## src/rtl/params_pkg.sv

```systemverilog
// Shared parameters and FSM state type for the BCM row scan scheduler.
package params_pkg;
  localparam int BRIGHTNESS_LEVELS = 8;
  localparam int PIXEL_HEIGHT      = 16;

  // state | meaning
  // IDLE  | scan stopped, outputs hold last displayed row/plane
  // PRIME | first shift of a scan in flight, nothing displayed yet
  // LATCH | row_latch pulse cycle, plane counter steps
  // RUN   | plane displayed, waiting for next shift and on-time expiry
  typedef enum logic [1:0] {IDLE, PRIME, LATCH, RUN} sched_state_t;
endpackage

```

## src/rtl/bcm_plane_counter.sv

```systemverilog
// Steps the one-hot bit-plane mask MSB to LSB, then advances the row with wrap.
module bcm_plane_counter #(
  parameter int LEVELS = 8,
  parameter int HEIGHT = 16,
  parameter int ROW_W  = $clog2(HEIGHT)
) (
  input  logic              i_clk,
  input  logic              i_reset,
  input  logic              i_advance,
  output logic [LEVELS-1:0] o_mask,
  output logic [ROW_W-1:0]  o_row,
  output logic              o_wrap
);
  localparam logic [LEVELS-1:0] MASK_MSB = {1'b1, {(LEVELS-1){1'b0}}};
  localparam logic [ROW_W-1:0]  ROW_LAST = ROW_W'(HEIGHT-1);

  logic [LEVELS-1:0] r_mask;
  logic [ROW_W-1:0]  r_row;

  always_ff @(posedge i_clk) begin
    if (i_reset) begin
      r_mask <= MASK_MSB;
      r_row  <= '0;
    end else if (i_advance) begin
      if (r_mask[0]) begin
        r_mask <= MASK_MSB;
        r_row  <= (r_row == ROW_LAST) ? '0 : r_row + 1'b1;
      end else begin
        r_mask <= r_mask >> 1;
      end
    end
  end

  assign o_mask = r_mask;
  assign o_row  = r_row;
  // Current load is the final plane of the final row of a frame.
  assign o_wrap = r_mask[0] && (r_row == ROW_LAST);
endmodule

```

## src/rtl/bcm_row_scheduler.sv

```systemverilog
// Sequences shift, latch and on-time handshakes for a binary-coded-modulation row scan.
module bcm_row_scheduler
  import params_pkg::*;
#(
  parameter int BRIGHTNESS_LEVELS = params_pkg::BRIGHTNESS_LEVELS,
  parameter int PIXEL_HEIGHT      = params_pkg::PIXEL_HEIGHT
) (
  input  logic                            clk_in,
  input  logic                            reset,
  input  logic                            enable,
  input  logic                            shift_done,
  input  logic                            exceeded_overlap_time,
  output logic                            shift_start,
  output logic [$clog2(PIXEL_HEIGHT)-1:0] load_row,
  output logic [BRIGHTNESS_LEVELS-1:0]    load_mask,
  output logic                            row_latch,
  output logic [$clog2(PIXEL_HEIGHT)-1:0] row_address,
  output logic [BRIGHTNESS_LEVELS-1:0]    brightness_mask_active,
  output logic                            frame_done
);
  localparam int ROW_W = $clog2(PIXEL_HEIGHT);
  localparam logic [BRIGHTNESS_LEVELS-1:0] MASK_MSB = {1'b1, {(BRIGHTNESS_LEVELS-1){1'b0}}};

  sched_state_t r_state;
  logic         r_sd_flag;
  logic         r_ex_flag;
  logic         w_sd_seen;
  logic         w_ex_seen;
  logic         w_advance;
  logic         w_wrap;

  assign w_sd_seen = r_sd_flag | shift_done;
  assign w_ex_seen = r_ex_flag | exceeded_overlap_time;
  assign w_advance = (r_state == LATCH);

  bcm_plane_counter #(
    .LEVELS (BRIGHTNESS_LEVELS),
    .HEIGHT (PIXEL_HEIGHT),
    .ROW_W  (ROW_W)
  ) u_plane_counter (
    .i_clk     (clk_in),
    .i_reset   (reset),
    .i_advance (w_advance),
    .o_mask    (load_mask),
    .o_row     (load_row),
    .o_wrap    (w_wrap)
  );

  always_ff @(posedge clk_in) begin
    if (reset) begin
      r_state                <= IDLE;
      r_sd_flag              <= 1'b0;
      r_ex_flag              <= 1'b0;
      shift_start            <= 1'b0;
      row_latch              <= 1'b0;
      frame_done             <= 1'b0;
      row_address            <= '0;
      brightness_mask_active <= MASK_MSB;
    end else begin
      shift_start <= 1'b0;
      row_latch   <= 1'b0;
      frame_done  <= 1'b0;
      case (r_state)
        IDLE: begin
          if (enable) begin
            shift_start <= 1'b1;
            r_state     <= PRIME;
          end
        end
        PRIME: begin
          if (shift_done) begin
            if (enable) begin
              r_state                <= LATCH;
              row_latch              <= 1'b1;
              row_address            <= load_row;
              brightness_mask_active <= load_mask;
              frame_done             <= w_wrap;
            end else begin
              r_state <= IDLE;
            end
          end
        end
        LATCH: begin
          r_state     <= RUN;
          shift_start <= 1'b1;
        end
        RUN: begin
          // Stopping waits for the displayed plane to finish its on-time.
          if (!enable && w_ex_seen) begin
            r_state   <= IDLE;
            r_sd_flag <= 1'b0;
            r_ex_flag <= 1'b0;
          end else if (w_sd_seen && w_ex_seen) begin
            r_state                <= LATCH;
            r_sd_flag              <= 1'b0;
            r_ex_flag              <= 1'b0;
            row_latch              <= 1'b1;
            row_address            <= load_row;
            brightness_mask_active <= load_mask;
            frame_done             <= w_wrap;
          end else begin
            r_sd_flag <= w_sd_seen;
            r_ex_flag <= w_ex_seen;
          end
        end
        default: r_state <= IDLE;
      endcase
    end
  end
endmodule

```

## config.mk

```make
export PLATFORM = asap7
export DESIGN_NAME = bcm_row_scheduler
export DESIGN_NICKNAME = d
export VERILOG_FILES = /design/src/rtl/params_pkg.sv /design/src/rtl/bcm_plane_counter.sv /design/src/rtl/bcm_row_scheduler.sv
export SDC_FILE = /design/constraint.sdc
export NUM_CORES = 1
export LEC_CHECK = 0
export ABC_CLOCK_PERIOD_IN_PS = 280
export BUFFER_PORTS_ARGS = -buffer_cell BUFx2_ASAP7_75t_R
export CORE_MARGIN = 1
export CORE_UTILIZATION = 35
export CORNER = TC
export CTS_BUF_LIST = BUFx8_ASAP7_75t_R
export CTS_CLUSTER_DIAMETER = 25
export DETAILED_ROUTE_END_ITERATION = 6
export SETUP_SLACK_MARGIN = 30.0
export SYNTH_ARGS = -nofsm -noshare
export SYNTH_HDL_FRONTEND = slang
export SYNTH_SLANG_ARGS = --single-unit
```

## constraint.sdc

```tcl
# times in ps, capacitances in fF
create_clock -name clk_in -period 280 [get_ports clk_in]
set_input_delay 14 -clock clk_in [delete_from_list [all_inputs] [get_ports clk_in]]
set_output_delay 14 -clock clk_in [all_outputs]
set_load 0.5 [all_outputs]
```

==> results of run 1 <==
[cell families (layout without fill, tap and decap cells)]
logic type / after synthesis / after routing / share of synthesized area
compound gates: 46 / 46 / 0.317
xor+xnor: 1 / 1 / 0.00746
buf+inv: 43 / 79 / 0.107
flops: 31 / 31 / 0.421
simple gates: 34 / 34 / 0.148
[power breakdown]
part	leakage (uW)	switching, uW	internal [uW]
sequential	0.00693	10.6	153
combinational	0.0137	36.2	30.8
clock	0.00148	45.4	73.4
total	0.0221	92.2	257
[Yosys cell counts, types with 2 or more instances]
cell type	count	area share
NOR2x1	2	0.0081
AOI211x1	29	0.24
OR3x1	3	0.012
BUFx6f	2	0.014
BUFx3	2	0.0081
NAND2x1	6	0.024
AND2x2	10	0.041
AO21x1	8	0.033
AND3x1	7	0.028
AOI21x1	2	0.011
OA211x2	2	0.011
OR4x1	2	0.0095
BUFx2	4	0.014
DFFHQNx1	31	0.42
INVx1	34	0.069
[worst register-to-register path, stage by stage (launching register included)]
cell      delay [ps]
DFFHQNx2          77
INVx2             28
AND4x1            39
AO21x2            47
AND3x1            36
[metrics by stage]
step	power [uW]	setup WS, ps	util	instances	cell area, um^2
after floorplan	219	33.9	-	155	21.5
after global placement	233	35.6	0.426	239	25.1
after detailed placement	234	33.8	0.426	239	25.1
after CTS	351	35.2	0.446	247	26.2
after global routing	359	33.5	0.447	247	26.3
final	349	42.9	0.447	247	26.3
[how the worst max path moves through the flow]
| stage | from | to | slack [ps] |
|---|---|---|---|
| floorplan | r_state[1]$_SDFFE_PP0P_ | brightness_mask_active[0]$_SDFFE_PP0P_ | 34 |
| global placement | r_state[0]$_SDFFE_PP0P_ | frame_done$_SDFF_PP0_ | 36 |
| detailed placement | r_state[1]$_SDFFE_PP0P_ | u_plane_counter.o_mask[7]$_SDFFE_PP1P_ | 34 |
| CTS | r_state[1]$_SDFFE_PP0P_ | brightness_mask_active[1]$_SDFFE_PP0P_ | 35 |
| global route | r_state[1]$_SDFFE_PP0P_ | u_plane_counter.o_mask[7]$_SDFFE_PP1P_ | 33 |
| finish | r_state[0]$_SDFFE_PP0P_ | frame_done$_SDFF_PP0_ | 43 |
[per-layer routing]
metal  vias to the layer above  GRT usage  share of wire
M6                           0          0              0
M5                           0     0.0252          0.045
M7                           -          0              0
M4                          20     0.0183          0.060
M1                         592          -              -
M2                         787      0.110           0.40
M3                          54      0.106           0.49
[repair_timing]
item,CTS,global route
hold buffers,1,0
setup endpoints to repair,0,16
hold endpoints to repair,1,0
resized for setup,0,2
[sequential cells by signal, summed over array words and instances, names as in the netlist]
signal	flops
u_plane_counter.o_mask	8
shift_start	1
row_latch	1
brightness_mask_active	8
row_address	4
frame_done	1
r_sd_flag	1
r_ex_flag	1
u_plane_counter.o_row	4
r_state	2
[area by class of cell]
cell class | count | share of cell area
clock inverters | 1 | 0.00222
repair buffers | 37 | 0.105
multi-input cells | 81 | 0.386
clock buffers | 6 | 0.0400
flip-flops and latches | 31 | 0.345
well taps | 56 | 0.0622
inverters | 35 | 0.0588
==> summary.txt, run 1 <==
Die
  – Total core area: 58.8 um^2
  – Cell Rows: 28
  – Chip width: 9.84 um
  – Floorplan die area: 96.7 um^2
  – Initial core utilization: 0.366
  – Die H: 9.84 um
  – Ports placed on the boundary: 32

Timing
  – Period Utilization, post-route: 0.847
  – Fmax: 4.22 GHz
  – Final min period: 237 ps
  – RSZ-0062 raised after global routing: no
  – Final Skew: 1.44 ps
  – Pins over their slew limit: 0
  – Worst hold margin: 11.3 ps
  – Worst slew margin relative to its limit: 0.769
  – Final hold vios: 0
  – Worst Tran Pin Value: 73.9 ps
  – Total setup violations reported at the end of the flow: 0
  – Setup Total Neg Slack: 0 ps

Synthesis
  – Mean area per synthesized cell: 0.139 um^2
  – Synthesized net count: 160
  – Register bit count reported by yosys: 31
  – Most common flop cell mapped by yosys: DFFHQNx1
  – Post-synthesis cell count: 155
  – Share of flip-flops with an asynchronous set or reset: 0
  – Number of unique standard cell types used by synthesis: 26
  – Share of synthesized area occupied by flip-flops and latches: 0.421
  – Warnings, synthesis: 1
  – Area of the mapped netlist: 21.5 um^2

Critical path
  – Critical path buffers and inverters: 1
  – Worst reg-to-reg setup slack: 43 ps
  – Worst-path maximum fanout: 14
  – Critical Path Stages: 4
  – R2r startpoint: r_state[0]$_SDFFE_PP0P_
  – Reg2reg end: frame_done$_SDFF_PP0_
  – Category of the worst setup path capture point: flip-flop
  – Top Family by Delay on Critical Path: flip-flops
  – Arrival time worst endpoint: 272 ps
  – Category of the worst setup path launch point: flip-flop
  – Delay of the slowest critical-path stage: 77 ps
  – Slowest-stage cell, CP: DFFHQNx2
  – Endpoint required time on the critical path: 315 ps
  – Worst-path cell chain: INVx2 > AND4x1 > AO21x2 > AND3x1
  – R2R cell count: 4
  – Critical Setup Path Class: flip-flop to flip-flop

GRT
  – Wire length of the first global-routing pass: 664 um
  – GRT Resource Usage Total: 0.0533
  – Pin count of the biggest net entering global routing: 15
  – Total global routing overflow: 0
  – Via count of the first global-routing pass: 1434

Clocking
  – Clock slew at reported path FFs: 13 ps
  – CTS Buf Count: 5
  – Clk sink count: 31
  – Clock tree from TritonCTS: done
  – H-Tree Depth: 2
  – Longest Clk Path Bufs: 2
  – Later-pin clock latency in the skew report: 46 ps
  – Library cell used as clock root buffer: BUFx8
  – Postcts setup bufs: 0

Routing
  – Ratio of routed vias to standard cells: 5.88
  – M4 routed WL: 24 um
  – Drc violations: 0
  – Detailed-routing wirelength on M2: 161 um
  – WL/cell: 1.62 um
  – Count of vias placed by the detailed router: 1453
  – Remaining number of nets flagged by the antenna check after routing: 0
  – Iteration-0 DRC count of the detailed router: 15
  – Detailed Route WL: 400 um
  – M3 wirelength from detailed routing: 196 um
  – DR pass1 iterations: 2

Worst hold path
  – Start point of the worst hold path: shift_done
  – Class of the worst hold path: input pin to flip-flop
  – Worst Hold Depth: 3
  – Endpoint of the worst hold path: r_sd_flag$_SDFFE_PP0P_

Pwr
  – Leak: 0.0221 uW
  – Ratio of total power to cell area: 13300 mW/mm^2
  – Worst voltage drop across the vdd grid: 0.00341 V

Finish
  – Fin nets: 196
  – Count of fill cells added during filler insertion: 312
  – Most common library cell in the layout ignoring fill and taps: INVx1
  – Area delta synth->final: 22.3%
  – Multi-input gate area in the final layout: 10.1 um^2
  – Antenna Diode Count: 0
  – Fraction of layout cells with a size suffix above 1: 0.330
  – Top library cells by usage in the layout, fill and taps aside: INVx1, BUFx2, AOI211x1, DFFHQNx1, AND2x2
  – Total area of sequential cells: 9.07 um^2

Outcome
  – Outcome: completed

Placement
  – Final weighted congestion of routability-driven global placement: 0.492
  – HPWL after detailed placement: 301 um
  – Count of port buffers added during placement: 31

Run
  – Max-cap violation count: 0
(Power assumes the default switching activity.)
==> inputs of run 2 (changes only) <==
--- a/config.mk
+++ b/config.mk
@@ -5,7 +5,8 @@
 export SDC_FILE = /design/constraint.sdc
 export NUM_CORES = 1
 export LEC_CHECK = 0
-export ABC_CLOCK_PERIOD_IN_PS = 280
+export ABC_AREA = 1
+export ABC_CLOCK_PERIOD_IN_PS = 250
 export BUFFER_PORTS_ARGS = -buffer_cell BUFx2_ASAP7_75t_R
 export CORE_MARGIN = 1
 export CORE_UTILIZATION = 35
==> constraint.sdc (replaced) <==
# times in ps, capacitances in fF
create_clock -name clk_in -period 250 [get_ports clk_in]
set_input_delay 12.5 -clock clk_in [delete_from_list [all_inputs] [get_ports clk_in]]
set_output_delay 12.5 -clock clk_in [all_outputs]
set_load 0.5 [all_outputs]
==> run 2 against run 1 <==
- clock skew increased by 0.68 ps
- critical path type unchanged
- power fell by 5.6%
- register-to-register slack got worse by 8 ps
- core utilization up 0.51 points
- sequential share of layout area down 2.3 points
- wire length is 7.0% lower
- final cell count increased by 13%
==> summary.txt, run 2 <==
Critical path
  – Launching instance or port of the critical path: r_state[0]$_SDFFE_PP0P_ (unchanged)
  – Cell type with the highest occurrence count on the critical path: OAI21x1
  – Critical Setup Path Class: flip-flop to flip-flop (unchanged)
  – R2R cell count: 8 (was 4)
  – Endpoint required time on the critical path: 284 ps (was 315 ps)
  – Slowest-stage cell, CP: DFFHQNx2 (unchanged)
  – Worst reg-to-reg setup slack: 35 ps (was 43 ps)
  – Worst-path maximum fanout: 12 (was 14)
  – Arrival time worst endpoint: 250 ps (was 272 ps)
  – Worst-path cell chain: INVx4 > NAND2x2 > NOR2x1 > INVx1 > OAI21x1 > BUFx6f > OAI21x1 > NOR2x2 (was INVx2 > AND4x1 > AO21x2 > AND3x1)
  – Category of the worst setup path launch point: flip-flop (unchanged)
  – Category of the worst setup path capture point: flip-flop (unchanged)
  – Reg2reg end: row_address[2]$_SDFFE_PP0P_ (was frame_done$_SDFF_PP0_)
  – Delay of the slowest critical-path stage: 78 ps (was 77 ps)
  – R2r startpoint: r_state[0]$_SDFFE_PP0P_ (unchanged)

Placement
  – Post-DP Area: 26.3 um^2 (was 25.1 um^2)
  – DP Cell Count: 265 (was 239)
  – HPWL after detailed placement: 278 um (was 301 um)
  – Worst setup slack after placement: 24.4 ps (was 33.8 ps)
  – Final weighted congestion of routability-driven global placement: 0.494 (was 0.492)
  – Count of port buffers added during placement: 31 (unchanged)

Synthesis
  – Portion of synthesized cell area occupied by the leading cell type: 0.402 (was 0.421)
  – Cells taking the most area after synthesis: DFFHQNx1, NOR2x2, OAI21x1 (was DFFHQNx1, AOI211x1, INVx1)
  – Area of the mapped netlist: 22.5 um^2 (was 21.5 um^2)
  – Top post-synthesis cells by count: INVx1, DFFHQNx1, NOR2x1 (was INVx1, DFFHQNx1, AOI211x1, AND2x2, AO21x1)
  – Mean area per synthesized cell: 0.126 um^2 (was 0.139 um^2)
  – Xor/xnor cell area share of the yosys netlist: 0 (was 0.00746)
  – Largest family of logic cells by synthesized area: simple AND/OR/NAND/NOR gates (was compound AO/OA/AOI/OAI gates)
  – Share of the synthesized area in compound gates (AO/OA/AOI/OAI): 0.237 (was 0.317)
  – Share of synthesized area occupied by flip-flops and latches: 0.402 (was 0.421)
  – Most common flop cell mapped by yosys: DFFHQNx1 (unchanged)
  – Simple logic cell fraction of the synthesized area: 0.248 (was 0.148)
  – Share of flip-flops with an asynchronous set or reset: 0 (unchanged)
  – Synthesized net count: 183 (was 160)
  – Warnings, synthesis: 1 (unchanged)
  – Synthesized-area fraction occupied by adder cells: 0 (unchanged)
  – Number of unique standard cell types used by synthesis: 21 (was 26)
  – Most common cell in the netlist: INVx1 (unchanged)
  – Register bit count reported by yosys: 31 (unchanged)
  – Largest area contributor in the synthesized netlist: DFFHQNx1 (unchanged)
  – Post-synthesis cell count: 178 (was 155)

Routing
  – Remaining number of nets flagged by the antenna check after routing: 0 (unchanged)
  – Iteration-0 DRC count of the detailed router: 27 (was 15)
  – Detailed-routing wirelength on M2: 158 um (was 161 um)
  – Count of vias placed by the detailed router: 1462 (was 1453)
  – Ratio of routed vias to standard cells: 5.24 (was 5.88)
  – M3 wirelength from detailed routing: 168 um (was 196 um)
  – Drc violations: 0 (unchanged)
  – DR pass1 iterations: 2 (unchanged)
  – Detailed Route WL: 372 um (was 400 um)
  – WL/cell: 1.33 um (was 1.62 um)
  – M4 routed WL: 30 um (was 24 um)

GRT
  – Via count of the first global-routing pass: 1402 (was 1434)
  – Pin count of the biggest net entering global routing: 21 (was 15)
  – GRT Resource Usage Total: 0.0486 (was 0.0533)
  – Wire length of the first global-routing pass: 613 um (was 664 um)
  – Total global routing overflow: 0 (unchanged)

Clocking
  – H-Tree Depth: 2 (unchanged)
  – Library cell used as clock root buffer: BUFx8 (unchanged)
  – Later-pin clock latency in the skew report: 47 ps (was 46 ps)
  – CTS Buf Count: 5 (unchanged)
  – Clock tree from TritonCTS: done (unchanged)
  – Clk sink count: 31 (unchanged)
  – Clock slew at reported path FFs: 14 ps (was 13 ps)
  – Longest Clk Path Bufs: 2 (unchanged)

Timing
  – Pins over their slew limit: 0 (unchanged)
  – Total setup violations reported at the end of the flow: 0 (unchanged)
  – Setup Total Neg Slack: 0 ps (unchanged)
  – Period Utilization, post-route: 0.861 (was 0.847)
  – Final min period: 215 ps (was 237 ps)
  – Fmax: 4.65 GHz (was 4.22 GHz)
  – Final Skew: 2.12 ps (was 1.44 ps)
  – Worst Tran Pin Value: 81.0 ps (was 73.9 ps)
  – Fin worst setup slack: 34.8 ps (was 42.9 ps)
  – Worst slew margin relative to its limit: 0.747 (was 0.769)
  – RSZ-0062 raised after global routing: yes (was no)
  – Final hold vios: 0 (unchanged)

Finish
  – Multi-input gate area in the final layout: 11.0 um^2 (was 10.1 um^2)
  – Core utilization of the finished layout: 0.452 (was 0.447)
  – Number of non-filler instances in the completed layout: 279 (was 247)
  – Fraction of layout cells with a size suffix above 1: 0.398 (was 0.330)
  – Area delta synth->final: 24.9% (was 22.3%)
  – Final design area excluding fillers: 28.1 um^2 (was 26.3 um^2)
  – Total area of sequential cells: 9.05 um^2 (was 9.07 um^2)
  – Count of fill cells added during filler insertion: 337 (was 312)
  – Antenna Diode Count: 0 (unchanged)
  – Most common library cell in the layout ignoring fill and taps: INVx1 (unchanged)
  – Fin nets: 225 (was 196)
  – Top library cells by usage in the layout, fill and taps aside: INVx1, BUFx2, DFFHQNx1 (was INVx1, BUFx2, AOI211x1, DFFHQNx1, AND2x2)

Die
  – Ports placed on the boundary: 32 (unchanged)
  – Initial core utilization: 0.362 (was 0.366)
  – Die H: 10.0 um (was 9.84 um)
  – Floorplan die area: 100 um^2 (was 96.7 um^2)
  – Cell Rows: 29 (was 28)
  – Total core area: 62.2 um^2 (was 58.8 um^2)
  – Chip width: 10.0 um (was 9.84 um)

Pwr
  – Leak: 0.0268 uW (was 0.0221 uW)
  – Worst voltage drop across the vdd grid: 0.00327 V (was 0.00341 V)
  – Ratio of total power to cell area: 11700 mW/mm^2 (was 13300 mW/mm^2)

Outcome
  – Outcome: completed (unchanged)

Worst hold path
  – Endpoint of the worst hold path: r_ex_flag$_SDFFE_PP0P_ (was r_sd_flag$_SDFFE_PP0P_)
  – Class of the worst hold path: input pin to flip-flop (unchanged)
  – Start point of the worst hold path: reset (was shift_done)
  – Worst Hold Depth: 3 (unchanged)

Run
  – Max-cap violation count: 0 (unchanged)
-- run 2: cell count changes in the layout (fill, tap and decap cells not counted), moves of 7 or more --
| cell | before | now |
|---|---|---|
| AND2x2 | 10 | 2 |
| AOI211x1 | 29 | 1 |
| AOI21x1 | 2 | 9 |
| NOR2x1 | 2 | 15 |
| NOR2x2 | 1 | 15 |
| OAI21x1 | 1 | 14 |
-- run 2: area by class of cell --
type	instances	share of cell area
flip-flops and latches	31	0.322
well taps	58	0.0602
clock inverters	3	0.00623
inverters	39	0.0654
repair buffers	42	0.122
multi-input cells	101	0.392
clock buffers	5	0.0311
-- run 2: cell families after synthesis --
kind of cell / Yosys count
and+or+nand+nor: 52
AOI/OAI and AO/OA: 49
buffers and inverters: 46
DFF: 31
-- run 2: routing by layer --
metal  vias to the layer above  global-route usage  part of all wire
M3                          59              0.0871              0.45
M2                         747               0.108              0.42
M4                          19              0.0261             0.081
M1                         637                   -                 -
M7                           -                   0                 0
M6                           0                   0                 0
M5                           0              0.0187             0.040
-- run 2: where the power goes --
group,total [uW],internal [uW],leakage [uW],switching [uW]
sequential,159,156,0.00688,3.04
combinational,46.0,19.2,0.0186,26.8
clock,124,70.8,0.00135,53.6
total,329,246,0.0268,83.4
-- run 2: what timing repair did --
action	4_1_cts	5_1_grt
pin swaps	0	1
hold buffers	1	0
setup endpoints to repair	1	21
gates cloned	0	1
hold endpoints to repair	3	0
setup buffers	1	3
resized for setup	0	6
-- run 2: worst max path at each step --
| stage | to | slack (ps) | depth (start not counted) |
|---|---|---|---|
| 3_5_place_dp | brightness_mask_active[0]$_SDFFE_PP0P_ | 24 | 8 |
| 5_1_grt | brightness_mask_active[0]$_SDFFE_PP0P_ | 27 | 8 |
| 6_report | row_address[2]$_SDFFE_PP0P_ | 35 | 8 |
| 2_1_floorplan | brightness_mask_active[1]$_SDFFE_PP0P_ | 24 | 7 |
| 4_1_cts | brightness_mask_active[5]$_SDFFE_PP0P_ | 32 | 7 |
| 3_3_place_gp | u_plane_counter.o_row[0]$_SDFFE_PP0P_ | 28 | 5 |
-- run 2: stage by stage --
step | hold slack (ps) | total power [uW]
floorplan | 31.3 | 197
CTS | 9.94 | 329
global route | 11.1 | 339
detailed placement | 44.7 | 206
finish | 9.08 | 329
global placement | 45.2 | 206
-- run 2: worst max-delay path, delay by kind of cell (launching register included) --
kind                   cells  cell delay (ps)
buffers and inverters      3               56
flip-flops                 1               78
AO/OA/AOI/OAI              2               27
AND/OR/NAND/NOR            3               37
==> inputs of run 3 (changes only) <==
--- a/config.mk
+++ b/config.mk
@@ -11,7 +11,7 @@
 export CORE_MARGIN = 1
 export CORE_UTILIZATION = 35
 export CORNER = TC
-export CTS_BUF_LIST = BUFx8_ASAP7_75t_R
+export CTS_BUF_LIST = BUFx4_ASAP7_75t_R BUFx8_ASAP7_75t_R
 export CTS_CLUSTER_DIAMETER = 25
 export DETAILED_ROUTE_END_ITERATION = 6
 export SETUP_SLACK_MARGIN = 30.0
==> constraint.sdc (replaced) <==
# times in ps, capacitances in fF
create_clock -name clk_in -period 250 [get_ports clk_in]
set_input_delay 12.5 -clock clk_in [delete_from_list [all_inputs] [get_ports clk_in]]
set_output_delay 12.5 -clock clk_in [all_outputs]
set_load 2 [all_outputs]
==> run 3 against run 2 <==
- the run now ends with hold timing unresolved
- critical endpoint is now row_address[1]$_SDFFE_PP0P_
- largest cell class unchanged
- clock skew up 1.2 ps
- final cell count down 0.36%
- critical path depth down 1
- hold slack worse by 9.2 ps
- die area unchanged
- global-route usage about the same
- non-clock buffer count down 1
- critical path type unchanged
- final area down 1.9%
- clock-buffer cell count unchanged
==> summary.txt, run 3 (synthesis gave the netlist of run 2 again) <==
Outcome
  – Outcome: finished with violations (was completed)
  – Failing checks: hold timing

Clocking
  – Clock slew at reported path FFs: 20 ps (was 14 ps)
  – Later-pin clock latency in the skew report: 54 ps (was 47 ps)
  – Clock tree from TritonCTS: done (unchanged)
  – Clk sink count: 31 (unchanged)
  – H-Tree Depth: 2 (unchanged)
  – Library cell used as clock root buffer: BUFx4 (was BUFx8)
  – CTS Buf Count: 5 (unchanged)
  – Longest Clk Path Bufs: 2 (unchanged)

Critical path
  – Worst reg-to-reg setup slack: 29 ps (was 35 ps)
  – Worst-path cell chain: NOR2x2 > INVx3 > NOR2x2 > AOI21x1 > BUFx6f > NOR2x1 > NOR2x2 (was INVx4 > NAND2x2 > NOR2x1 > INVx1 > OAI21x1 > BUFx6f > OAI21x1 > NOR2x2)
  – Category of the worst setup path capture point: flip-flop (unchanged)
  – Worst-path maximum fanout: 13 (was 12)
  – Endpoint required time on the critical path: 292 ps (was 284 ps)
  – Cell type with the highest occurrence count on the critical path: NOR2x2 (was OAI21x1)
  – Slowest-stage cell, CP: DFFHQNx2 (unchanged)
  – Top Family by Delay on Critical Path: flip-flops (unchanged)
  – Category of the worst setup path launch point: flip-flop (unchanged)
  – Critical Setup Path Class: flip-flop to flip-flop (unchanged)
  – Arrival time worst endpoint: 263 ps (was 250 ps)
  – Critical path buffers and inverters: 2 (was 3)
  – Delay of the slowest critical-path stage: 76 ps (was 78 ps)

Routing
  – M3 wirelength from detailed routing: 175 um (was 168 um)
  – M4 routed WL: 28 um (was 30 um)
  – Iteration-0 DRC count of the detailed router: 28 (was 27)
  – Remaining number of nets flagged by the antenna check after routing: 0 (unchanged)
  – Ratio of routed vias to standard cells: 5.30 (was 5.24)
  – Drc violations: 0 (unchanged)
  – Count of vias placed by the detailed router: 1474 (was 1462)
  – DR pass1 iterations: 2 (unchanged)
  – WL/cell: 1.36 um (was 1.33 um)
  – Detailed-routing wirelength on M2: 157 um (was 158 um)
  – Detailed Route WL: 377 um (was 372 um)

Timing
  – Pins over their slew limit: 0 (unchanged)
  – Final Skew: 3.35 ps (was 2.12 ps)
  – Final min period: 221 ps (was 215 ps)
  – Final hold vios: 1 (was 0)
  – Setup Total Neg Slack: 0 ps (unchanged)
  – RSZ-0062 raised after global routing: yes (unchanged)
  – Fmax: 4.52 GHz (was 4.65 GHz)
  – Period Utilization, post-route: 0.885 (was 0.861)
  – Worst slew margin relative to its limit: 0.762 (was 0.747)
  – Total setup violations reported at the end of the flow: 0 (unchanged)
  – Worst Tran Pin Value: 76.2 ps (was 81.0 ps)
  – Worst hold margin: -0.149 ps (was 9.08 ps)

Die
  – Cell Rows: 29 (unchanged)
  – Die H: 10.0 um (unchanged)
  – Floorplan die area: 100 um^2 (unchanged)
  – Chip width: 10.0 um (unchanged)
  – Initial core utilization: 0.362 (unchanged)
  – Ports placed on the boundary: 32 (unchanged)
  – Total core area: 62.2 um^2 (unchanged)

Run
  – Max-cap violation count: 0 (unchanged)

Pwr
  – Worst voltage drop across the vdd grid: 0.00313 V (was 0.00327 V)
  – Ratio of total power to cell area: 10700 mW/mm^2 (was 11700 mW/mm^2)
  – Leak: 0.0260 uW (was 0.0268 uW)

Finish
  – Final design area excluding fillers: 27.6 um^2 (was 28.1 um^2)
  – Most common library cell in the layout ignoring fill and taps: INVx1 (unchanged)
  – Antenna Diode Count: 0 (unchanged)
  – Area delta synth->final: 22.5% (was 24.9%)
  – Count of fill cells added during filler insertion: 344 (was 337)
  – Fin nets: 224 (was 225)
  – Fraction of layout cells with a size suffix above 1: 0.400 (was 0.398)
  – Top library cells by usage in the layout, fill and taps aside: INVx1, BUFx2, DFFHQNx1 (unchanged)

GRT
  – Via count of the first global-routing pass: 1399 (was 1402)
  – Total global routing overflow: 0 (unchanged)
  – Wire length of the first global-routing pass: 613 um (unchanged)
  – Pin count of the biggest net entering global routing: 21 (unchanged)
  – GRT Resource Usage Total: 0.0488 (was 0.0486)

Placement
  – Post-DP Area: 26.3 um^2 (unchanged)
  – Final weighted congestion of routability-driven global placement: 0.494 (unchanged)
  – HPWL after detailed placement: 278 um (unchanged)
  – Count of port buffers added during placement: 31 (unchanged)

Worst hold path
  – Class of the worst hold path: input pin to flip-flop (unchanged)
[run 3: worst reg2reg max path: stages, from the launching register on]
cell      delay [ps]
DFFHQNx2          76
NOR2x2            23
INVx3             15
NOR2x2            15
AOI21x1           15
BUFx6f            29
NOR2x1            24
NOR2x2            12
[run 3: cell type report]
| cell class | instances | area [um^2] | area share |
|---|---|---|---|
| sequential | 31 | 9.08 | 0.330 |
| clock inverter | 3 | 0.175 | 0.00635 |
| clock buffer | 5 | 0.510 | 0.0185 |
| multi-input combinational | 101 | 11.0 | 0.398 |
| timing repair buffer | 41 | 3.30 | 0.120 |
| inverter | 39 | 1.84 | 0.0667 |
| tap | 58 | 1.69 | 0.0614 |
[run 3: final timing paths]
kind | to | start | cells after the start
setup / recovery | row_address[1]$_SDFFE_PP0P_ | r_state[0]$_SDFFE_PP0P_ | 7
hold / removal | r_ex_flag$_SDFFE_PP0P_ | reset | 3
setup reg to reg | row_address[1]$_SDFFE_PP0P_ | r_state[0]$_SDFFE_PP0P_ | 7
hold reg to reg | u_plane_counter.o_row[1]$_SDFFE_PP0P_ | u_plane_counter.o_row[1]$_SDFFE_PP0P_ | 1
[run 3: what timing repair did]
action	4_1_cts	5_1_grt
pin swaps	0	1
hold endpoints to repair	6	0
setup buffers	1	2
gates cloned	0	1
hold buffers	1	0
resized for setup	0	6
endpoints found under the setup margin	12	23
[run 3: metrics by stage]
step | std cells | power [uW] | setup slack [ps] | hold slack (ps) | util
floorplan | 178 | 199 | 23.4 | 31.3 | -
global placement | 265 | 208 | 27.6 | 45.2 | 0.423
detailed placement | 265 | 209 | 24.4 | 44.7 | 0.423
CTS | 275 | 297 | 29.6 | 0.325 | 0.437
global route | 278 | 304 | 22.8 | 0.899 | 0.443
finish | 278 | 295 | 28.8 | -0.149 | 0.443
[run 3: layer usage]
metal | vias up | part of all wire | track usage
M1 | 635 | - | -
M2 | 764 | 0.42 | 0.108
M3 | 55 | 0.46 | 0.0871
M4 | 20 | 0.074 | 0.0249
M5 | 0 | 0.040 | 0.0200
M6 | 0 | 0 | 0
M7 | - | 0 | 0
[run 3: where the power goes]
part	switching, uW	internal, uW	leakage (uW)
Combinational	28.9	17.9	0.0183
Sequential	2.97	154	0.00698
Clock	51.3	39.1	0.000750
Total	83.2	211	0.0260
